**config.mk**
```make
export PLATFORM = asap7
export DESIGN_NAME = lut_mult_pipe
export DESIGN_NICKNAME = d
export VERILOG_FILES = /design/src/rtl/lut_mult_pkg.sv /design/src/rtl/lut_mult_pipe_lut2x2.sv /design/src/rtl/lut_mult_pipe.sv
export SDC_FILE = /design/constraint.sdc
export NUM_CORES = 1
export LEC_CHECK = 0
export BUFFER_PORTS_ARGS = -buffer_cell BUFx2_ASAP7_75t_R
export CAP_MARGIN = 25
export CORE_ASPECT_RATIO = 1.5
export CORE_MARGIN = 0.5
export CORE_UTILIZATION = 40
export CORNER = BC
export CTS_CLUSTER_SIZE = 28
export DETAILED_ROUTE_END_ITERATION = 10
export PLACE_DENSITY = 0.57
export SLEW_MARGIN = 20
export SYNTH_ARGS = -nofsm -noshare
export SYNTH_HDL_FRONTEND = slang
export SYNTH_SLANG_ARGS = --single-unit
```
**constraint.sdc**
```tcl
# times in ps, capacitances in fF
create_clock -name clk -period 1100 [get_ports clk]
set_input_delay 220 -clock clk [delete_from_list [all_inputs] [get_ports clk]]
set_output_delay 220 -clock clk [all_outputs]
set_load 1 [all_outputs]
```
**src/rtl/lut_mult_pkg.sv**
```systemverilog
// Shared constants and the 2x2-bit product table behind the lookup multiplier.
package lut_mult_pkg;

  localparam int LUT_DIGIT_W      = 2;
  localparam int LUT_MULT_LATENCY = 3;

  // {a,b} -> a*b, every 2-bit digit pair
  function automatic logic [2*LUT_DIGIT_W-1:0] lut2x2(input logic [LUT_DIGIT_W-1:0] a,
                                                      input logic [LUT_DIGIT_W-1:0] b);
    logic [2*LUT_DIGIT_W-1:0] p;
    case ({a, b})
      4'h5:       p = 4'd1;
      4'h6, 4'h9: p = 4'd2;
      4'h7, 4'hD: p = 4'd3;
      4'hA:       p = 4'd4;
      4'hB, 4'hE: p = 4'd6;
      4'hF:       p = 4'd9;
      default:    p = 4'd0;
    endcase
    return p;
  endfunction

endpackage

```
**src/rtl/lut_mult_pipe_lut2x2.sv**
```systemverilog
// One combinational 2x2-bit partial-product lookup.
module lut2x2_mult
  import lut_mult_pkg::*;
(
  input  logic [LUT_DIGIT_W-1:0]   a,
  input  logic [LUT_DIGIT_W-1:0]   b,
  output logic [2*LUT_DIGIT_W-1:0] p
);

  assign p = lut2x2(a, b);

endmodule

```
**src/rtl/lut_mult_pipe.sv**
```systemverilog
// WIDTH x WIDTH signed/unsigned multiplier: operand magnitudes, 2x2 table lookups,
// shifted sum. Three stages that advance together under a single adv stall.
module lut_mult_pipe
  import lut_mult_pkg::*;
#(
  parameter int WIDTH = 8
) (
  input  logic               clk,
  input  logic               reset,
  input  logic               in_valid,
  output logic               in_ready,
  input  logic [WIDTH-1:0]   a,
  input  logic [WIDTH-1:0]   b,
  input  logic               signed_mode,
  output logic               out_valid,
  input  logic               out_ready,
  output logic [2*WIDTH-1:0] out
);

  localparam int D      = WIDTH / LUT_DIGIT_W;
  localparam int NPP    = D * D;
  localparam int PPW    = 2 * LUT_DIGIT_W;
  localparam int OW     = 2 * WIDTH;
  localparam int STAGES = LUT_MULT_LATENCY;

  if ((WIDTH % 2) != 0 || WIDTH < 4) begin : g_bad_width
    $error("lut_mult_pipe: WIDTH must be even and >= 4");
  end

  typedef struct packed {
    logic [WIDTH-1:0] mag_a;
    logic [WIDTH-1:0] mag_b;
    logic             neg;
  } s1_t;

  typedef struct packed {
    logic [NPP-1:0][PPW-1:0] pp;
    logic                    neg;
  } s2_t;

  logic                    adv, accept;
  logic [STAGES:0]         vld_pipe;
  logic [STAGES:1]         vld_pipe_d, vld_pipe_q;
  s1_t                     s1_d, s1_q;
  s2_t                     s2_d, s2_q;
  logic [OW-1:0]           out_d, out_q, sum;
  logic [NPP-1:0][PPW-1:0] pp;

  assign vld_pipe  = {vld_pipe_q, accept};
  assign out_valid = vld_pipe[STAGES];
  assign adv       = !out_valid || out_ready;
  assign in_ready  = adv && !reset;
  assign accept    = in_valid && in_ready;
  assign out       = out_q;

  // pp[i*D+j] = digit i of |a| times digit j of |b|
  for (genvar i = 0; i < D; i++) begin : g_row
    for (genvar j = 0; j < D; j++) begin : g_col
      lut2x2_mult u_lut (
        .a (s1_q.mag_a[i*LUT_DIGIT_W +: LUT_DIGIT_W]),
        .b (s1_q.mag_b[j*LUT_DIGIT_W +: LUT_DIGIT_W]),
        .p (pp[i*D+j])
      );
    end
  end

  always_comb begin
    vld_pipe_d = adv ? vld_pipe[STAGES-1:0] : vld_pipe_q;
    s1_d  = s1_q;
    s2_d  = s2_q;
    out_d = out_q;
    sum   = '0;

    // Most negative value negates to itself, which is the right unsigned magnitude.
    if (accept) begin
      s1_d.mag_a = (signed_mode && a[WIDTH-1]) ? -a : a;
      s1_d.mag_b = (signed_mode && b[WIDTH-1]) ? -b : b;
      s1_d.neg   = signed_mode && (a[WIDTH-1] ^ b[WIDTH-1]);
    end

    if (adv && vld_pipe[1]) begin
      s2_d.pp  = pp;
      s2_d.neg = s1_q.neg;
    end

    for (int i = 0; i < D; i++) begin
      for (int j = 0; j < D; j++) begin
        sum = sum + (OW'(s2_q.pp[i*D+j]) << (LUT_DIGIT_W * (i + j)));
      end
    end

    if (adv && vld_pipe[2]) out_d = s2_q.neg ? -sum : sum;
  end

  always_ff @(posedge clk) begin
    if (reset) begin
      vld_pipe_q <= '0;
      s1_q       <= '0;
      s2_q       <= '0;
      out_q      <= '0;
    end else begin
      vld_pipe_q <= vld_pipe_d;
      s1_q       <= s1_d;
      s2_q       <= s2_d;
      out_q      <= out_d;
    end
  end

endmodule

```
==> results of run 1 <==
==> Yosys cell counts (all sizes together), types with 3 or more instances <==
library cell | count | share of area (%)
AO32 | 3 | 0.37
AO21 | 11 | 1.0
DFFHQN | 101 | 31
OR4 | 9 | 0.96
BUF | 48 | 3.7
AND3 | 15 | 1.4
FA | 38 | 8.1
XNOR2 | 55 | 9.3
AND4 | 7 | 0.75
OAI21 | 26 | 3.2
NAND2 | 54 | 5.0
AND2 | 8 | 0.73
OA211 | 54 | 6.6
OR3 | 27 | 2.5
XOR2 | 18 | 3.1
MAJ | 3 | 0.41
OR2 | 23 | 2.2
NOR2 | 75 | 6.9
OR5 | 10 | 1.2
AO31 | 3 | 0.73
INV | 90 | 4.1
AOI21 | 5 | 0.61
OA21 | 36 | 3.9
==> power breakdown <==
part | switching [W] | internal (W)
registers | 0.0000150 | 0.000148
clock network | 0.0000493 | 0.0000261
logic | 0.0000494 | 0.0000562
total | 0.000114 | 0.000230
==> cells in the final DEF (no fill, tap or decap), types with 2 or more instances in the layout <==
| cell type | Yosys | layout |
|---|---|---|
| AOI22x1 | 2 | 2 |
| AOI21x1 | 5 | 5 |
| BUFx3 | 1 | 2 |
| AND2x2 | 8 | 8 |
| OR2x4 | 2 | 2 |
| OA211x2 | 54 | 54 |
| OR2x2 | 21 | 21 |
| AND4x1 | 7 | 7 |
| NOR2x1 | 75 | 75 |
| BUFx4 | 0 | 9 |
| AO22x1 | 2 | 2 |
| XOR2x1 | 3 | 3 |
| AO222x2 | 2 | 2 |
| INVx1 | 89 | 89 |
| FAx1 | 38 | 38 |
| OA31x2 | 2 | 2 |
| OA22x2 | 2 | 2 |
| AO21x1 | 11 | 11 |
| AO32x1 | 3 | 3 |
| XNOR2x1 | 4 | 4 |
| OR3x1 | 27 | 27 |
| NAND2x1 | 54 | 54 |
| MAJx2 | 3 | 3 |
| OR4x1 | 9 | 9 |
| OR5x1 | 10 | 10 |
| BUFx2 | 47 | 39 |
| DFFHQNx1 | 101 | 101 |
| AO31x2 | 3 | 3 |
| OAI21x1 | 26 | 26 |
| INVx6 | 0 | 2 |
| AND3x1 | 15 | 15 |
| AND5x1 | 2 | 2 |
| OA21x2 | 36 | 36 |
| XNOR2x2 | 51 | 51 |
| AOI211x1 | 2 | 2 |
| XOR2x2 | 15 | 15 |
==> cell type report <==
type	count	area, um2
Clock buffer	11	1.11
Clock inverter	4	0.408
Fill cell	1196	133
Inverter	90	3.95
Multi-Input combinational cell	495	58.5
Sequential cell	101	29.5
Tap cell	138	4.02
Timing Repair Buffer	40	2.95
==> stage by stage <==
stage | utilization, % | instance area, um2
after floorplan | - | 95.4
after global placement | 42.3 | 98.8
after detailed placement | 42.3 | 98.8
after CTS | 43.0 | 100
after global routing | 43.0 | 100
final | 43.0 | 100
==> worst max-delay path by stage <==
stage,startpoint,end
floorplan,out_ready,in_ready
global placement,reset,in_ready
detailed placement,reset,in_ready
CTS,reset,in_ready
global route,reset,in_ready
finish,reset,in_ready
==> per-layer routing <==
layer / vias up / global-route usage [%]
M1: 2332 / -
M2: 3248 / 16.6
M3: 203 / 17.0
M4: 28 / 1.11
M5: 0 / 2.07
M6: 0 / 0
M7: - / 0
==> sequential cells by signal, summed over array words and instances, names as in the netlist <==
name,flops
s2_q,65
s1_q,17
out,16
vld_pipe_q,3
==> worst max-delay path, stage by stage <==
cell and delay, ps:
BUFx2 66, INVx1 20, AND2x2 24, BUFx2 14
==> cell families after synthesis <==
family | synth area share, %
AO/OA/AOI/OAI | 18.4
XOR/XNOR | 12.4
adder cells (fa/ha/maj) | 8.54
AND/OR/NAND/NOR | 21.9
flip-flops | 30.9
buffers and inverters | 7.83
==> impl_metrics.yaml, run 1 <==
route:
  wl_m3_um: 898
  dr.pass1.iters: 4
  wl_m4_um: 75
  drtAntennaViolNets: 0
  drcViolationCount: 0
  topRoutingLayerUsed: "M5"
  drtIter0Drc: 139
  drt_wl_total_um: 1630
  post_drt_wl_per_cell_um: 1.85
  drt-m2-wl_um: 620
  vias: 5811
  viasPerCell: 6.61
setup_path:
  start_kind: "input pin"
  rr_endpoint: "out[14]"
  crit_arrival_ps: 373
  endpoint_kind: "primary output"
  r2r-start: "s2_q[28]"
  required_ps: 880
  path_max_fanout: 46
  r2r_cells: 13
  ff2ff_setup_slack_ps: 582
  critical_path_class: "in2out"
cts:
  numCtsBuffers: 9
  insertion_delay_ps: 50
  ctsHoldBuffers: 0
  cts_tree: "done"
  root_buffer: "BUFx4"
  cts_resized: 0
  clock_sinks: 101
  cts.clk_slew.worst_paths_ps: 23
  cts_buffer_depth: 2
  postCtsSetupRepairBufs: 0
  htree_levels: 3
global_route:
  grt_pass1_vias: 5543
  grt_overflow: 0
  grt_pass1_wl_um: 2650
  grt_usage_pct: 7.66
  grt_start_max_net_pins: 62
timing:
  whs_ps: 41.3
  setup_violations: 0
  min_period_over_period_pct: 53.9
  fin_skew_ps: 3.99
  tightest_slew_ps: 233
  rsz0062_at_grt: "false"
  final.setup.tns_ps: 0
  finalHoldViolCount: 0
  slew_violations: 0
  fin_ws_ps: 507
  max_freq_ghz: 1.69
  slew_headroom_pct: 27.1
  finalWorstPathRequiredPeriod_ps: 593
layout:
  diodes: 0
  final_cells: 879
  fin_nets: 796
  syn_to_final_growth_pct: 5.21
  drive_above_1_share_pct: 34.4
synthesis:
  ys_seq_area_share_pct: 30.9
  synth_nets: 793
  yosys_warnings: 1
  async_reset_ff_share_pct: 0
  netlist_instances: 734
  ys_seq_elements: 101
  synth.cell_area_um2: 95.4
  ys.flop_type: "DFFHQNx1"
  syn_area_per_cell_um2: 0.130
  yosysUniqueCellTypes: 36
worst_hold_path:
  worstHoldEndpoint: "vld_pipe_q[3]"
  holdCritStartpoint: "vld_pipe_q[2]"
  hp-class: "reg2reg"
  hold_depth: 1
floorplanning:
  core_area_um2: 233
  initial_core_util_pct: 40.9
  pin_count: 39
  rows: 69
  die-area_um2: 271
  die_x_um: 13.6
  die_h_um: 19.9
power:
  finalPower_w: 0.000344
  p_leak_nw: 65.1
  vdd_drop_max_v: 0.000814
  pwr_density_cell_nw_per_um2: 3420
placed_design:
  dp_cells: 864
  place_ws_ps: 514
  place_congestion: 0.524
  portBuffers: 38
  dp_hpwl_um: 1190
run_status:
  status: "finished, final reports clean"
run:
  max_cap_viol_count: 0
(Power assumes the default switching activity.)
==> run 2: changes to the inputs <==
--- a/config.mk
+++ b/config.mk
@@ -13,7 +13,7 @@
 export CORNER = BC
 export CTS_CLUSTER_SIZE = 28
 export DETAILED_ROUTE_END_ITERATION = 10
-export PLACE_DENSITY = 0.57
+export PLACE_DENSITY = 0.59
 export SLEW_MARGIN = 20
 export SYNTH_ARGS = -nofsm -noshare
 export SYNTH_HDL_FRONTEND = slang
==> constraint.sdc (replaced) <==
# times in ps, capacitances in fF
create_clock -name clk -period 480 [get_ports clk]
set_input_delay 96 -clock clk [delete_from_list [all_inputs] [get_ports clk]]
set_output_delay 96 -clock clk [all_outputs]
set_load 1 [all_outputs]
==> impl_metrics.yaml, run 2 (synthesis results as in run 1) <==
run_status:
  status: "finished, final reports clean"
floorplanning:
  core_area_um2: 233
  pin_count: 39
  die-area_um2: 271
  initial_core_util_pct: 40.9
  die_x_um: 13.6
  die_h_um: 19.9
  rows: 69
route:
  wl_m4_um: 67
  drtIter0Drc: 105
  viasPerCell: 6.53
  post_drt_wl_per_cell_um: 1.82
  drt_wl_total_um: 1660
  drt-m2-wl_um: 626
  vias: 5962
  drtAntennaViolNets: 0
  topRoutingLayerUsed: "M5"
  drcViolationCount: 0
  dr.pass1.iters: 4
  wl_m3_um: 936
placed_design:
  place_ws_ps: -24.4
  portBuffers: 38
  dp_cells: 891
  dp_hpwl_um: 1230
  place_congestion: 0.541
global_route:
  grt_usage_pct: 7.88
  grt_pass1_wl_um: 2740
  grt_start_max_net_pins: 62
  grt_overflow: 0
  grt_pass1_vias: 5888
timing:
  fin_skew_ps: 4.10
  tightest_slew_ps: 236
  min_period_over_period_pct: 99.7
  whs_ps: 40.7
  finalWorstPathRequiredPeriod_ps: 479
  max_freq_ghz: 2.09
  setup_violations: 0
  slew_violations: 0
  finalHoldViolCount: 0
  rsz0062_at_grt: "true"
  fin_ws_ps: 1.23
  slew_headroom_pct: 26.4
power:
  vdd_drop_max_v: 0.00202
  p_leak_nw: 68.7
  pwr_density_cell_nw_per_um2: 7980
  finalPower_w: 0.000826
layout:
  diodes: 0
  syn_to_final_growth_pct: 8.51
  mostFrequentLayoutCell: "DFFHQNx1"
  layout_common_cells: "101 x DFFHQNx1, 88 x INVx1, 75 x NOR2x1"
  fillers: 1191
  top_register: "s2_q"
  drive_above_1_share_pct: 37.4
  fin_nets: 830
  final_cells: 913
  largest_reg_flops: 65
  utilization_pct: 44.3
cts:
  numCtsBuffers: 9
  clock_sinks: 101
  cts.clk_slew.worst_paths_ps: 23
  htree_levels: 3
  ctsHoldBuffers: 0
  insertion_delay_ps: 51
  cts_buffer_depth: 2
  root_buffer: "BUFx4"
  cts_tree: "done"
setup_path:
  r2r-start: "s2_q[23]"
  start_kind: "flip-flop"
  ff2ff_setup_slack_ps: 1
  path_max_fanout: 3
  r2r_cells: 16
  worstSetupStartpoint: "s2_q[23]"
  required_ps: 529
  crit_arrival_ps: 528
  endpoint_kind: "flip-flop"
  rr_endpoint: "out[14]"
  critical_path_class: "reg2reg"
worst_hold_path:
  holdCritStartpoint: "vld_pipe_q[2]"
  worstHoldEndpoint: "vld_pipe_q[3]"
  hp-class: "reg2reg"
  hold_depth: 1
run:
  max_cap_viol_count: 0
==> run 2: cell types whose count changed in the layout (fill, tap and decap cells not counted), sizes merged <==
cell | previous run | this run
BUF | 51 | 85
==> run 2: final cells by class <==
type | count | area, um2 | area share, %
Clock buffer | 11 | 1.22 | 1.18
Clock inverter | 4 | 0.394 | 0.380
Inverter | 90 | 3.97 | 3.83
Multi-Input combinational cell | 495 | 58.5 | 56.5
Sequential cell | 101 | 29.5 | 28.5
Tap cell | 138 | 4.02 | 3.89
Timing Repair Buffer | 74 | 5.98 | 5.78
==> run 2: metrics by stage <==
step                area [um2]  setup TNS [ps]
floorplan                 95.4           -8.32
global placement           101           -38.7
detailed placement         101           -67.7
CTS                        103           -3.04
global route               104           -30.7
finish                     104               0
==> run 2: how the worst max path moves through the flow <==
| stage | to | slack, ps | depth (start not counted) |
|---|---|---|---|
| floorplan | out[14] | -7 | 16 |
| global placement | out[14] | -19 | 16 |
| detailed placement | out[14] | -24 | 16 |
| CTS | out[14] | -3 | 16 |
| global route | out[14] | -15 | 16 |
| finish | out[14] | 1 | 16 |
==> run 2: worst max-delay path, cell delays in order, from the launching register on <==
cell and delay [ps]:
DFFHQNx1 40, INVx1 13, FAx1 48, FAx1 55
FAx1 54, FAx1 45, AND2x2 23, FAx1 15
INVx1 13, OA22x2 21, AO222x2 32, AND3x1 15
XNOR2x1 19, AO31x2 18, OA211x2 28, XOR2x1 18
OA211x2 22
==> run 2: routing by layer <==
layer / global-route usage, % / vias to the layer above
M1: - / 2399
M2: 16.4 / 3356
M3: 18.1 / 182
M4: 1.11 / 25
M5: 2.16 / 0
M6: 0 / 0
M7: 0 / -
==> run 2: power by group <==
group	switching (W)	leakage [nW]	internal (W)
clock network	0.000112	1.27	0.0000684
logic	0.000121	50.9	0.000152
registers	0.0000343	16.5	0.000338
==> run 2: what timing repair did <==
action	in CTS	in global routing
resized for setup	0	1
setup endpoints to repair	5	4
endpoints found under the hold margin	0	0
pin swaps	11	3
setup buffers	5	2
==> run 3: changes to the inputs <==
--- a/config.mk
+++ b/config.mk
@@ -17,4 +17,6 @@
 export SLEW_MARGIN = 20
 export SYNTH_ARGS = -nofsm -noshare
 export SYNTH_HDL_FRONTEND = slang
+export SYNTH_HIERARCHICAL = 1
+export SYNTH_MINIMUM_KEEP_SIZE = 0
 export SYNTH_SLANG_ARGS = --single-unit
==> impl_metrics.yaml, run 3 <==
floorplanning:
  die_h_um: 20.1
  die-area_um2: 277
  rows: 70
  die_x_um: 13.8
  pin_count: 39
  initial_core_util_pct: 40.8
  core_area_um2: 240
timing:
  slew_violations: 0
  max_freq_ghz: 1.88
  min_period_over_period_pct: 111
  tightest_slew_ps: 265
  finalWorstPathRequiredPeriod_ps: 531
  setup_violations: 5
  fin_ws_ps: -50.6
  slew_headroom_pct: 17.1
  whs_ps: 43.5
  rsz0062_at_grt: "true"
  finalHoldViolCount: 0
  fin_skew_ps: 3.88
setup_path:
  cpMaxStageDelayCell: "FAx1"
  critPathTopFamily: "adder cells"
  start_kind: "flip-flop"
  slowest_delay_ps: 55
  endpoint_kind: "flip-flop"
  path_buf_inv: 3
  crit_path_cell_trace: "INVx2 > FAx1 > FAx1 > FAx1 > FAx1 > INVx1 > OR5x1 > INVx1 > FAx1 > MAJx2 > MAJx2 > OR3x4 > AND4x2 > XNOR2x2 > AND3x1 > AO21x2 > OA211x2 > OA31x2"
  critical_path_class: "reg2reg"
  required_ps: 523
  path_max_fanout: 4
  crit_arrival_ps: 574
  crit_top_cell: "FAx1"
synthesis:
  yosysUniqueCellTypes: 40
  synth.cell_area_um2: 97.8
  ys.flop_type: "DFFHQNx1"
  async_reset_ff_share_pct: 0
  synth_top_area_share_pct: 30.1
  ys_seq_elements: 101
  synth_area_leaders: "DFFHQNx1 30%, OA211x2 10%, NAND2x1 9.5%, FAx1 7.7%, XNOR2x2 7.5%"
  ys_seq_area_share_pct: 30.1
  synth_nets: 823
  yosysTopAreaCell: "DFFHQNx1"
  syn_area_per_cell_um2: 0.128
  yosysMostFrequentCell: "NAND2x1"
  synth_common_cells: "106 x NAND2x1, 101 x DFFHQNx1, 101 x INVx1, 85 x OA211x2, 46 x XNOR2x2"
  netlist_instances: 765
  yosys_warnings: 48
cts:
  insertion_delay_ps: 51
  numCtsBuffers: 9
  htree_levels: 3
  root_buffer: "BUFx4"
  ctsHoldBuffers: 0
  clock_sinks: 101
  cts.clk_slew.worst_paths_ps: 23
  cts_tree: "done"
  cts_buffer_depth: 2
power:
  p_leak_nw: 76.5
  pwr_density_cell_nw_per_um2: 9790
  vdd_drop_max_v: 0.00245
route:
  wl_m3_um: 906
  drt_wl_total_um: 1660
  drtAntennaViolNets: 0
  dr.pass1.iters: 3
  viasPerCell: 6.48
  vias: 6346
  post_drt_wl_per_cell_um: 1.70
  drcViolationCount: 0
  drtIter0Drc: 187
  wl_m4_um: 73
  drt-m2-wl_um: 654
layout:
  drive_above_1_share_pct: 42.4
  fin_nets: 893
  mostFrequentLayoutCell: "NAND2x1"
  final_area_um2: 109
  top_register: "s2_q"
  syn_to_final_growth_pct: 11.6
  largest_reg_flops: 65
  layout_common_cells: "106 x NAND2x1, 101 x DFFHQNx1, 100 x INVx1"
  diodes: 0
global_route:
  grt_pass1_wl_um: 2830
  grt_overflow: 0
  grt_start_max_net_pins: 132
  grt_pass1_vias: 6213
  grt_usage_pct: 7.70
run_status:
  violations: "negative setup slack"
  status: "finished with violations"
placed_design:
  dpl-instance-area_um2: 107
  portBuffers: 38
  place_congestion: 0.542
  dp_hpwl_um: 1250
worst_hold_path:
  hp-class: "reg2reg"
run:
  max_cap_viol_count: 0
## run 3: worst reg2reg max path, stage by stage, from the launching register on
cell and delay (ps):
DFFHQNx1 44, INVx2 9, FAx1 45, FAx1 55, FAx1 50, FAx1 50, INVx1 9, OR5x1 34
INVx1 11, FAx1 18, MAJx2 26, MAJx2 23, OR3x4 34, AND4x2 15, XNOR2x2 22, AND3x1 21
AO21x2 20, OA211x2 21, OA31x2 18
## run 3: through the flow
stage | total power (W) | std cells | TNS, ps | setup WS, ps | util [%]
2_1_floorplan | 0.000761 | 765 | -117 | -44.0 | -
3_3_place_gp | 0.000860 | 961 | -188 | -50.7 | 44.5
3_5_place_dp | 0.000864 | 961 | -217 | -57.1 | 44.5
4_1_cts | 0.00107 | 979 | -188 | -51.6 | 45.4
5_1_grt | 0.00110 | 980 | -286 | -67.8 | 45.5
6_report | 0.00107 | 980 | -190 | -50.6 | 45.5
## run 3: kinds of logic after synthesis
family	after synthesis	share of synthesized area, %
xor+xnor	68	11.2
flops	101	30.1
buf+inv	135	7.10
fa+ha+maj	41	8.26
simple gates	265	25.4
compound gates	155	17.9
## run 3: routing by layer
layer / part of all wire (%) / up-vias / global-route usage, %
M1: - / 2565 / -
M2: 39 / 3574 / 16.6
M3: 54 / 186 / 16.9
M4: 4.4 / 21 / 1.73
M5: 1.7 / 0 / 2.06
M6: 0 / 0 / 0
M7: 0 / - / 0
## run 3: power by group
| part | leakage, nW | internal [W] | switching (W) |
|---|---|---|---|
| registers | 16.4 | 0.000345 | 0.0000180 |
| logic | 58.5 | 0.000274 | 0.000223 |
| clock network | 1.64 | 0.0000944 | 0.000113 |
## run 3: cell type report
type,count,area (um2)
Clock buffer,12,1.66
Clock inverter,4,0.321
Fill cell,1235,131
Inverter,101,4.43
Multi-Input combinational cell,529,61.4
Sequential cell,101,29.5
Tap cell,140,4.08
Timing Repair Buffer,93,7.70
## run 3: what timing repair did
item	in CTS	in global routing
hold endpoints to repair	0	0
setup buffers	2	1
gates resized for setup	1	2
setup endpoints to repair	5	6
pin swaps	4	6
cloned	0	0
## run 3: worst paths after layout
| check | slack [ps] | depth (start not counted) | start | end |
|---|---|---|---|---|
| setup / recovery | -51 | 18 | s2_q[13] | out[15] |
| hold / removal | 44 | 2 | s1_q[4] | s1_q[4] |
| setup reg to reg | -51 | 18 | s2_q[13] | out[15] |
| hold reg to reg | 44 | 2 | s1_q[4] | s1_q[4] |
